### src/rtl/nw_uart_pkg.sv
// Shared definitions for the UART-to-NW-core loader path: state encoding,
// framing bytes and default memory geometry.
package nw_uart_pkg;

  localparam int DEF_DATA_W = 8;
  localparam int DEF_DEPTH  = 8;

  localparam logic [7:0] TERM_BYTE = 8'h0A;
  localparam logic [7:0] SKIP_BYTE = 8'h0D;

  typedef enum logic [1:0] {
    S_LOAD_A = 2'd0,
    S_LOAD_B = 2'd1,
    S_DONE   = 2'd2
  } load_state_t;

endpackage

### src/rtl/seq_load_addr_len_counter.sv
// Saturating symbol counter shared by sequences A and B; it never wraps,
// so an overlong sequence still reports exactly MAX symbols.
module seq_len_counter #(
  parameter int LEN_W = 4,
  parameter int MAX   = 8
) (
  input  logic             i_clk,
  input  logic             i_rst,
  input  logic             i_inc,
  input  logic             i_clr,
  output logic [LEN_W-1:0] o_count,
  output logic             o_at_max
);

  logic [LEN_W-1:0] r_count;

  always_ff @(posedge i_clk) begin
    if (i_rst) begin
      r_count <= '0;
    end else if (i_clr) begin
      r_count <= '0;
    end else if (i_inc && !o_at_max) begin
      r_count <= r_count + 1'b1;
    end
  end

  assign o_count  = r_count;
  assign o_at_max = (r_count == LEN_W'(MAX));

endmodule

### src/rtl/seq_load_addr.sv
// Writes a byte stream into sequence memories A then B at incrementing
// addresses, latching each length at its terminator byte.
//
// state    | meaning
// S_LOAD_A | filling memory A, waiting for first non-empty terminator
// S_LOAD_B | filling memory B, waiting for its terminator
// S_DONE   | both sequences loaded; input back-pressured until rst/clear
module seq_load_addr
  import nw_uart_pkg::*;
#(
  parameter int                DATA_W = DEF_DATA_W,
  parameter int                DEPTH  = DEF_DEPTH,
  parameter int                ADDR_W = $clog2(DEPTH),
  parameter int                LEN_W  = $clog2(DEPTH + 1),
  parameter logic [DATA_W-1:0] TERM   = TERM_BYTE,
  parameter logic [DATA_W-1:0] SKIP   = SKIP_BYTE
) (
  input  logic              clk,
  input  logic              rst,
  input  logic              clear,
  input  logic              in_valid,
  input  logic [DATA_W-1:0] in_data,
  output logic              in_ready,
  output logic              we_a,
  output logic              we_b,
  output logic [ADDR_W-1:0] addr_w,
  output logic [DATA_W-1:0] wdata,
  output logic [LEN_W-1:0]  len_a,
  output logic [LEN_W-1:0]  len_b,
  output logic              done,
  output logic              err_ovf
);

  load_state_t       r_state;
  logic              r_we_a;
  logic              r_we_b;
  logic [ADDR_W-1:0] r_addr;
  logic [DATA_W-1:0] r_wdata;
  logic [LEN_W-1:0]  r_len_a;
  logic [LEN_W-1:0]  r_len_b;
  logic              r_done;
  logic              r_err_ovf;

  logic              w_accept;
  logic              w_is_term;
  logic              w_is_skip;
  logic              w_is_sym;
  logic              w_term_adv;
  logic              w_write;
  logic              w_ovf;
  logic              w_cnt_clr;
  logic [LEN_W-1:0]  w_count;
  logic              w_at_max;

  assign in_ready   = (r_state != S_DONE) && !clear;
  assign w_accept   = in_valid && in_ready;
  assign w_is_term  = (in_data == TERM);
  assign w_is_skip  = (in_data == SKIP);
  assign w_is_sym   = !w_is_term && !w_is_skip;
  assign w_term_adv = w_accept && w_is_term && (w_count != '0);
  assign w_write    = w_accept && w_is_sym && !w_at_max;
  assign w_ovf      = w_accept && w_is_sym && w_at_max;
  assign w_cnt_clr  = clear || w_term_adv;

  seq_len_counter #(
    .LEN_W (LEN_W),
    .MAX   (DEPTH)
  ) u_len_counter (
    .i_clk    (clk),
    .i_rst    (rst),
    .i_inc    (w_write),
    .i_clr    (w_cnt_clr),
    .o_count  (w_count),
    .o_at_max (w_at_max)
  );

  // clear shares the reset branch; a strobe registered last cycle is
  // already on the outputs and simply drops here.
  always_ff @(posedge clk) begin
    if (rst || clear) begin
      r_state   <= S_LOAD_A;
      r_we_a    <= 1'b0;
      r_we_b    <= 1'b0;
      r_addr    <= '0;
      r_wdata   <= '0;
      r_len_a   <= '0;
      r_len_b   <= '0;
      r_done    <= 1'b0;
      r_err_ovf <= 1'b0;
    end else begin
      r_we_a <= 1'b0;
      r_we_b <= 1'b0;

      if (w_write) begin
        r_we_a  <= (r_state == S_LOAD_A);
        r_we_b  <= (r_state == S_LOAD_B);
        r_addr  <= w_count[ADDR_W-1:0];
        r_wdata <= in_data;
      end

      if (w_ovf) begin
        r_err_ovf <= 1'b1;
      end

      if (w_term_adv) begin
        case (r_state)
          S_LOAD_A: begin
            r_len_a <= w_count;
            r_state <= S_LOAD_B;
          end
          S_LOAD_B: begin
            r_len_b <= w_count;
            r_done  <= 1'b1;
            r_state <= S_DONE;
          end
          default: r_state <= S_DONE;
        endcase
      end
    end
  end

  assign we_a    = r_we_a;
  assign we_b    = r_we_b;
  assign addr_w  = r_addr;
  assign wdata   = r_wdata;
  assign len_a   = r_len_a;
  assign len_b   = r_len_b;
  assign done    = r_done;
  assign err_ovf = r_err_ovf;

endmodule

### config.mk
export PLATFORM = asap7
export DESIGN_NAME = seq_load_addr
export DESIGN_NICKNAME = d
export VERILOG_FILES = /design/src/rtl/nw_uart_pkg.sv /design/src/rtl/seq_load_addr_len_counter.sv /design/src/rtl/seq_load_addr.sv
export SDC_FILE = /design/constraint.sdc
export NUM_CORES = 1
export LEC_CHECK = 0
export BUFFER_PORTS_ARGS = -buffer_cell BUFx4_ASAP7_75t_R
export CAP_MARGIN = 0
export CORE_MARGIN = 1
export CORE_UTILIZATION = 53
export CORNER = BC
export CTS_CLUSTER_SIZE = 10
export DETAILED_ROUTE_END_ITERATION = 10
export PLACE_DENSITY = 0.8
export SYNTH_ARGS = -nofsm -noshare
export SYNTH_HDL_FRONTEND = slang
export SYNTH_SLANG_ARGS = --single-unit
### constraint.sdc
# times in ps, capacitances in fF
create_clock -name clk -period 220 [get_ports clk]
set_input_delay 11 -clock clk [delete_from_list [all_inputs] [get_ports clk]]
set_output_delay 11 -clock clk [all_outputs]
set_load 0.5 [all_outputs]
==> results of run 1 <==
## state kept, by name (all words and copies together), names as in the netlist
register               flops
wdata                      8
addr_w                     3
we_a                       1
len_a                      4
len_b                      4
u_len_counter.o_count      4
err_ovf                    1
r_state                    2
we_b                       1
done                       1
## Yosys cell counts
cell / n / share of area, %
AND3x1: 3 / 1.4
AND4x1: 3 / 1.6
AO211x2: 1 / 1.2
AO21x1: 1 / 0.46
AO22x1: 1 / 0.69
AOI21x1: 7 / 4.3
BUFx2: 4 / 1.5
BUFx3: 2 / 0.92
BUFx6f: 3 / 2.3
DFFHQNx1: 29 / 45
INVx1: 33 / 7.6
NAND2x1: 9 / 4.2
NAND3x1: 1 / 0.85
NOR2x1: 2 / 0.92
OA211x2: 19 / 12
OA31x2: 1 / 1.2
OAI21x1: 5 / 3.1
OR2x2: 2 / 0.92
OR3x1: 15 / 6.9
OR4x1: 3 / 1.6
OR5x1: 3 / 1.8
## power groups by stage
stage          Combinational [uW]  Clock [uW]  Sequential (uW)
2_1_floorplan                21.2           0              210
3_3_place_gp                 36.7           0              210
3_5_place_dp                 37.1           0              210
4_1_cts                      37.2         153              202
5_1_grt                      39.0         159              202
6_report                     37.4         152              202
## per-layer routing
metal	wire (microns)	global-route usage, %	vias to the layer above
M5	20	2.802	0
M6	0	0	0
M7	0	0	-
M1	-	-	581
M2	128	14.68	731
M4	38	4.372	28
M3	166	14.69	78
## repair_timing
item / 4_1_cts / 5_1_grt
gates resized for setup: 0 / 0
hold endpoints to repair: 0 / 2
setup endpoints to repair: 0 / 0
hold buffers: 0 / 1
## worst max-delay path, stage by stage (launching register included)
cell and delay (ps):
DFFHQNx1 49, AND4x1 16, OR4x1 35, OR5x1 58, NAND2x1 14, OA211x2 20
## cell families after synthesis
kind of cell / count (synthesis) / share of synthesized area [%]
flip-flops: 29 / 44.68
buffers and inverters: 42 / 12.40
AO/OA/AOI/OAI: 35 / 22.65
AND/OR/NAND/NOR: 41 / 20.26
## worst paths after layout
kind | from | endpoint | slack, ps | cells past startpoint
min | clear | r_state[1]$_SDFFE_PP0P_ | 4 | 3
max | u_len_counter.o_count[3]$_SDFFE_PP0P_ | len_b[0]$_SDFFE_PP0P_ | 18 | 5
max reg2reg | u_len_counter.o_count[3]$_SDFFE_PP0P_ | len_b[0]$_SDFFE_PP0P_ | 18 | 5
min reg2reg | done$_SDFFE_PP0P_ | done$_SDFFE_PP0P_ | 37 | 1
## metrics by stage
stage                     utilization, %  total power, uW
after CTS                          72.73            391.6
after global routing               72.94            399.4
final                              72.94            391.0
after floorplan                        -            230.8
after detailed placement           70.26            246.8
after global placement             70.26            246.4
## layout make-up
type,count,area [sq um]
Tap cell,42,1.225
Clock buffer,8,0.8311
Fill cell,177,9.113
Sequential cell,29,8.456
Multi-Input combinational cell,76,8.121
Timing Repair Buffer,45,4.491
Inverter,33,1.443
==> impl_metrics.tcl, run 1 <==
set metrics [dict create \
    status "complete, no violations" \
    num_rows 21 \
    pwr-share-seq_pct 51.6 \
    area_growth_pct 29.81 \
    cts.sink_count 29 \
    drv_slew 0 \
    final_cell_mix "BUFx4 (35), INVx1 (33), DFFHQNx1 (29)" \
    remaining_drc_errors 0 \
    core_area_sq_um 33.68 \
    cp_max_fo 9 \
    critPathKind "reg -> reg" \
    hold_slack_ps 4.120 \
    yosys_warnings 1 \
    finalNonFillerCells 233 \
    p_int_uw 304.1 \
    routed_wl_microns 353 \
    drive_gt1_share_pct 39.79 \
    grt_max_degree 22 \
    peakVddDrop_v 0.004464 \
    final_area_sq_um 24.57 \
    ios 36 \
    dieArea_sq_um 63.60 \
    die_width_microns 7.975 \
    grt_util_all_layers_pct 7.407 \
    p_leak_uw 0.01609 \
    sw_frac_of_total_pct 22.23 \
    max_slew_margin_pct 82.25 \
    wire_per_inst_microns 1.515 \
    post_dp_cell_area_sq_um 23.66 \
    clock_skew_ps 2.664 \
    die-height_microns 7.975 \
    dpl.cell_count 224 \
    fin_crit_sh_pct 91.67 \
    vias 1418 \
    first_pass_iters 2 \
    cp_data_arrival_time_ps 230 \
    setup_ws_ps 18.32 \
    endpoint_kind "register" \
    postSynthCellCount 147 \
    grt_pass1_wl_microns 569 \
    ant_nets 0 \
    pwr-share-comb_pct 9.6 \
    fmax_mhz 4958 \
    cts_buffers 5 \
    layout_commonest_cell "BUFx4" \
    cts.clk_slew.worst_paths_ps 21 \
    hpwl_microns 279.2 \
    hold_class "in -> reg" \
    clk_latency_ps 36 \
    grt_setup_unrepaired "no" \
    clockRootBuffer "BUFx2" \
    cts_tree "done" \
    cts_max_level 2 \
    synth.yosys.seq_area_share_pct 44.68 \
    place_ws_ps 17.92 \
    tightest_slew_ps 56.80 \
    port_buffers 35 \
    setup_viol 0 \
    synth_nets 159 \
    initial_core_util_pct 56.19 \
    post-route-min-period_ps 201.7 \
    synth_seq_cells 29 \
    clockPowerShare_pct 38.8 \
    power.density_nw_per_um2 15920 \
    ctsLongestPathBuffers 2 \
    maxCapViolations 0 \
    place_congestion 0.4827 \
    ys_types 21 \
    nets 202 \
    grt_pass1_vias 1362 \
    cts_setup_buffers 0 \
    cp-start-kind "register" \
    diodes 0 \
    viasPerCell 6.086 \
    switching_power_uw 86.92 \
    cp.required_ps 249 \
    drt_iter0_drc 25 \
    netlist_area_sq_um 18.93 \
    hold_viol 0 \
    fin_tns_setup_ps 0 \
    avgSynthCellArea_sq_um 0.1287 \
    grt_overflow 0 \
]
No activity file was read; power rests on OpenSTA's default activity.
==> run 2, diff against run 1 <==
==> constraint.sdc (replaced) <==
# times in ps, capacitances in fF
create_clock -name clk -period 220 [get_ports clk]
set_input_delay 44 -clock clk [delete_from_list [all_inputs] [get_ports clk]]
set_output_delay 44 -clock clk [all_outputs]
set_load 0.5 [all_outputs]
==> run 2 against run 1 <==
  * Core utilization rose by 2.0 points
  * Critical path depth did not move
  * Design area rose by 2.8%
  * Hold slack improved by 29 ps
  * Non-clock buffer count rose by 2
  * Sequential power barely moved
  * Clock power rose by 49%
  * Via count rose by 3.7%
  * Sequential share of layout area fell by 0.93 points
  * Cell count rose by 0.86%
  * Clock-buffer cell count did not move
  * Routed wire length rose by 1.7%
  * Highest routed layer unchanged
==> impl_metrics.tcl, run 2 (synthesis results as in run 1) <==
set metrics [dict create \
    drt_iter0_drc 13 \
    port_buffers 35 \
    peakVddDrop_v 0.006630 \
    cp_data_arrival_time_ps 233 \
    nets 204 \
    ios 36 \
    postCtsHoldBufs 0 \
    ctsLongestPathBuffers 2 \
    die_width_microns 7.975 \
    final_cell_mix "BUFx4 (35), INVx1 (33), DFFHQNx1 (29)" \
    hold_class "in -> reg" \
    diodes 0 \
    cp_max_fo 12 \
    grt_max_degree 22 \
    power.density_nw_per_um2 18410 \
    grt_pass1_vias 1456 \
    hpwl_microns 277.5 \
    post_dp_cell_area_sq_um 23.98 \
    die-height_microns 7.975 \
    post-route-min-period_ps 197.4 \
    core_area_sq_um 33.68 \
    clockRootBuffer "BUFx2" \
    first_pass_iters 2 \
    finalNonFillerCells 235 \
    clk_latency_ps 37 \
    cts_buffers 5 \
    layout_commonest_cell "BUFx4" \
    grt_pass1_wl_microns 601 \
    remaining_drc_errors 0 \
    status "complete, no violations" \
    place_congestion 0.4798 \
    cts_tree "done" \
    fmax_mhz 5067 \
    tightest_slew_ps 59.21 \
    setup_viol 0 \
    final_area_sq_um 25.25 \
    wire_per_inst_microns 1.528 \
    cts.clk_slew.worst_paths_ps 23 \
    grt_overflow 0 \
    initial_core_util_pct 56.19 \
    maxCapViolations 0 \
    grt_util_all_layers_pct 7.662 \
    cts_setup_buffers 0 \
    fillers 162 \
    drive_gt1_share_pct 40.41 \
    hold_viol 0 \
    fin_crit_sh_pct 89.71 \
    cts.repair.resized 0 \
    largest_reg_flops 8 \
    endpoint_kind "register" \
    ant_nets 0 \
    cp-start-kind "register" \
    cp.required_ps 256 \
    area_growth_pct 33.44 \
    grt_setup_unrepaired "no" \
    dieArea_sq_um 63.60 \
    max_slew_margin_pct 81.50 \
    critPathKind "reg -> reg" \
    cts_max_level 2 \
    num_rows 21 \
    viasPerCell 6.260 \
    clock_skew_ps 2.983 \
    dpl.cell_count 227 \
    fin_tns_setup_ps 0 \
    drv_slew 0 \
    cts.sink_count 29 \
    p_leak_uw 0.01717 \
    vias 1471 \
    routed_wl_microns 359 \
]
## run 2: cell count changes in the layout (fill, tap and decap cells not counted), sizes merged
cell / previous run / this run
BUF: 53 / 55
## run 2: layout make-up
type                    count  area (sq um)  area share (%)
inverters                  33         1.443           5.716
clock buffers               8         1.268           5.023
well taps                  42         1.225           4.850
repair buffers             47         4.739           18.76
flip-flops and latches     29         8.456           33.49
multi-input cells          76         8.121           32.16
## run 2: power by group
| part | total [uW] | switching [uW] | internal (uW) | leakage, uW |
|---|---|---|---|---|
| registers | 202 | 0.849 | 201 | 0.00477 |
| clock network | 226 | 74.2 | 152 | 0.00113 |
| logic | 37.4 | 16.9 | 20.5 | 0.0113 |
## run 2: stage by stage
step | hold WS [ps] | worst slack (ps) | utilization, % | power, uW
after CTS | 32.85 | 24.06 | 74.98 | 465.8
final | 33.24 | 22.64 | 74.98 | 464.8
after global routing | 32.16 | 14.57 | 74.98 | 473.4
after floorplan | 35.23 | 26.33 | - | 230.8
after global placement | 36.21 | 9.965 | 71.21 | 246.6
after detailed placement | 36.82 | 7.440 | 71.21 | 247.0
## run 2: worst paths after layout
path,startpoint,end,slack [ps],cells after the start
setup / recovery,r_state[1]$_SDFFE_PP0P_,wdata[2]$_SDFFE_PP0P_,23,5
hold / removal,rst,r_state[1]$_SDFFE_PP0P_,33,3
hold reg to reg,err_ovf$_SDFFE_PP0P_,err_ovf$_SDFFE_PP0P_,37,1
setup reg to reg,r_state[1]$_SDFFE_PP0P_,wdata[2]$_SDFFE_PP0P_,23,5
## run 2: routing by layer
layer / track usage, % / wire (microns)
M2: 15.08 / 124
M3: 15.69 / 177
M6: 0 / 0
M5: 3.233 / 21
M4: 3.689 / 35
M7: 0 / 0
## run 2: worst max-delay path, cell delays in order, from the launching register on
cell	delay (ps)
DFFHQNx1	41
INVx1	18
AO211x2	35
AO21x1	30
NOR2x1	35
OA211x2	33
==> run 3, diff against run 2 <==
- CORE_UTILIZATION: 53 -> 55
- PLACE_DENSITY: 0.8 -> 0.82
- clock period: 220 -> 230 ps (I/O delays scaled with it)
==> run 3 against run 2 <==
  * Largest power group is now registers
  * Largest cell class unchanged
  * Sequential share of layout area grew 1.2 points
  * Setup slack gained 4.9 ps
  * Non-clock buffer count shrank 4
  * Flip-flop and latch count is the same
  * Sequential power shrank 4%
  * Clock power shrank 35%
==> impl_metrics.tcl, run 3 (synthesis results as in run 1) <==
set metrics [dict create \
    status "complete, no violations" \
    ctsLongestPathBuffers 2 \
    grt_overflow 0 \
    setup_ws_ps 27.51 \
    drive_gt1_share_pct 39.15 \
    endpoint_kind "register" \
    max_slew_margin_pct 81.44 \
    power.density_nw_per_um2 15380 \
    slowest_delay_ps 59 \
    hpwl_microns 268.6 \
    fin_crit_sh_pct 88.04 \
    cts_setup_buffers 0 \
    grt_pass1_wl_microns 572 \
    ant_nets 0 \
    fillers 162 \
    cp.required_ps 259 \
    hold_class "in -> reg" \
    area_growth_pct 28.66 \
    remaining_drc_errors 0 \
    clockPowerShare_pct 39.0 \
    r2r-end "len_b[3]$_SDFFE_PP0P_" \
    final_cell_mix "BUFx4 (35), INVx1 (33), DFFHQNx1 (29)" \
    grt_util_all_layers_pct 7.428 \
    post-route-min-period_ps 202.5 \
    r2r_start "u_len_counter.o_count[3]$_SDFFE_PP0P_" \
    p_int_uw 290.6 \
    cp_top_family "simple AND/OR/NAND/NOR gates" \
    routed_wl_microns 336 \
    drt_iter0_drc 4 \
    fmax_mhz 4939 \
    rr_worst_depth 5 \
    cts.sink_count 29 \
    setup_viol 0 \
    pwr-share-comb_pct 9.5 \
    crit_cells 5 \
    place_ws_ps 12.26 \
    vias 1417 \
    tightest_slew_ps 59.39 \
    cp_max_fo 9 \
    layout_commonest_cell "BUFx4" \
    die-height_microns 7.865 \
    grt_pass1_vias 1398 \
    maxCapViolations 0 \
    wl_m3_microns 160 \
    diodes 0 \
    num_rows 21 \
    dieArea_sq_um 61.86 \
    port_buffers 35 \
    crit_buf_inv 0 \
    cp-start-kind "register" \
    initial_core_util_pct 57.23 \
    ios 36 \
    nets 200 \
    cts_tree "done" \
    die_width_microns 7.865 \
    postCtsHoldBufs 0 \
    clock_skew_ps 3.093 \
    r2r_setup_slack_ps 28 \
    grt_max_degree 22 \
    cp_data_arrival_time_ps 232 \
    drt-m2-wl_microns 115 \
    crit_chain "AND4x1 > OR4x1 > OR5x1 > NAND2x1 > OA211x2" \
    cts_max_level 2 \
    p_leak_uw 0.01579 \
    m4_length_microns 37 \
    clk_latency_ps 36 \
    switching_power_uw 83.86 \
    post_dp_cell_area_sq_um 23.52 \
    drv_slew 0 \
    worstSetupEndpoint "len_b[3]$_SDFFE_PP0P_" \
    cts_buffers 5 \
    hold_viol 0 \
    largest_reg_flops 8 \
    peakVddDrop_v 0.009101 \
    grt_setup_unrepaired "no" \
    sw_frac_of_total_pct 22.39 \
    clockRootBuffer "BUFx2" \
    wire_per_inst_microns 1.455 \
    cts.repair.resized 0 \
    viasPerCell 6.134 \
    place_congestion 0.4775 \
    first_pass_iters 4 \
    fin_tns_setup_ps 0 \
    critPathKind "reg -> reg" \
    core_area_sq_um 33.07 \
    crit_path_start "u_len_counter.o_count[3]$_SDFFE_PP0P_" \
    cts.clk_slew.worst_paths_ps 20 \
    crit_slowest_cell "OR5x1" \
    final_area_sq_um 24.35 \
    pwr-share-seq_pct 51.5 \
]
run 3: routing by layer:
layer / vias up / GRT usage, % / part of all wire, %
M7: - / 0 / 0
M6: 0 / 0 / 0
M5: 0 / 3.242 / 6.5
M4: 32 / 4.167 / 11
M3: 86 / 14.52 / 48
M2: 722 / 14.80 / 34
M1: 577 / - / -
run 3: worst min-delay path, stage by stage:
cell,delay [ps]
BUFx4,15
OR2x2,17
AOI21x1,7
run 3: power by group through the flow:
stage | sequential (uW) | combinational (uW) | clock [uW]
final | 193 | 35.4 | 146
after global routing | 193 | 36.9 | 152
after CTS | 193 | 35.6 | 147
after detailed placement | 201 | 35.5 | 0
after global placement | 201 | 35.1 | 0
after floorplan | 201 | 20.2 | 0
run 3: worst min-delay path by stage:
stage                                   end  slack, ps  cells after the start         startpoint
floorplan                 done$_SDFFE_PP0P_         35                      1  done$_SDFFE_PP0P_
global placement          done$_SDFFE_PP0P_         36                      1  done$_SDFFE_PP0P_
detailed placement        done$_SDFFE_PP0P_         37                      1  done$_SDFFE_PP0P_
CTS                       done$_SDFFE_PP0P_         35                      3                rst
global route              done$_SDFFE_PP0P_         35                      3                rst
finish              r_state[1]$_SDFFE_PP0P_         36                      3                rst
run 3: area by class of cell:
| cell class | instances | area, sq um | area share [%] |
|---|---|---|---|
| clock buffer | 8 | 0.8311 | 3.413 |
| tap | 42 | 1.225 | 5.030 |
| inverter | 33 | 1.443 | 5.928 |
| timing repair buffer | 43 | 4.272 | 17.54 |
| multi-input combinational | 76 | 8.121 | 33.35 |
| sequential | 29 | 8.456 | 34.73 |
run 3: through the flow:
step | instances | util, % | total power [uW] | hold slack [ps]
4_1_cts | 231 | 73.63 | 375.3 | 35.45
3_3_place_gp | 223 | 71.12 | 235.6 | 36.29
5_1_grt | 231 | 73.63 | 381.4 | 34.60
3_5_place_dp | 223 | 71.12 | 236.1 | 36.77
6_report | 231 | 73.63 | 374.5 | 35.79
2_1_floorplan | 147 | - | 220.8 | 35.23
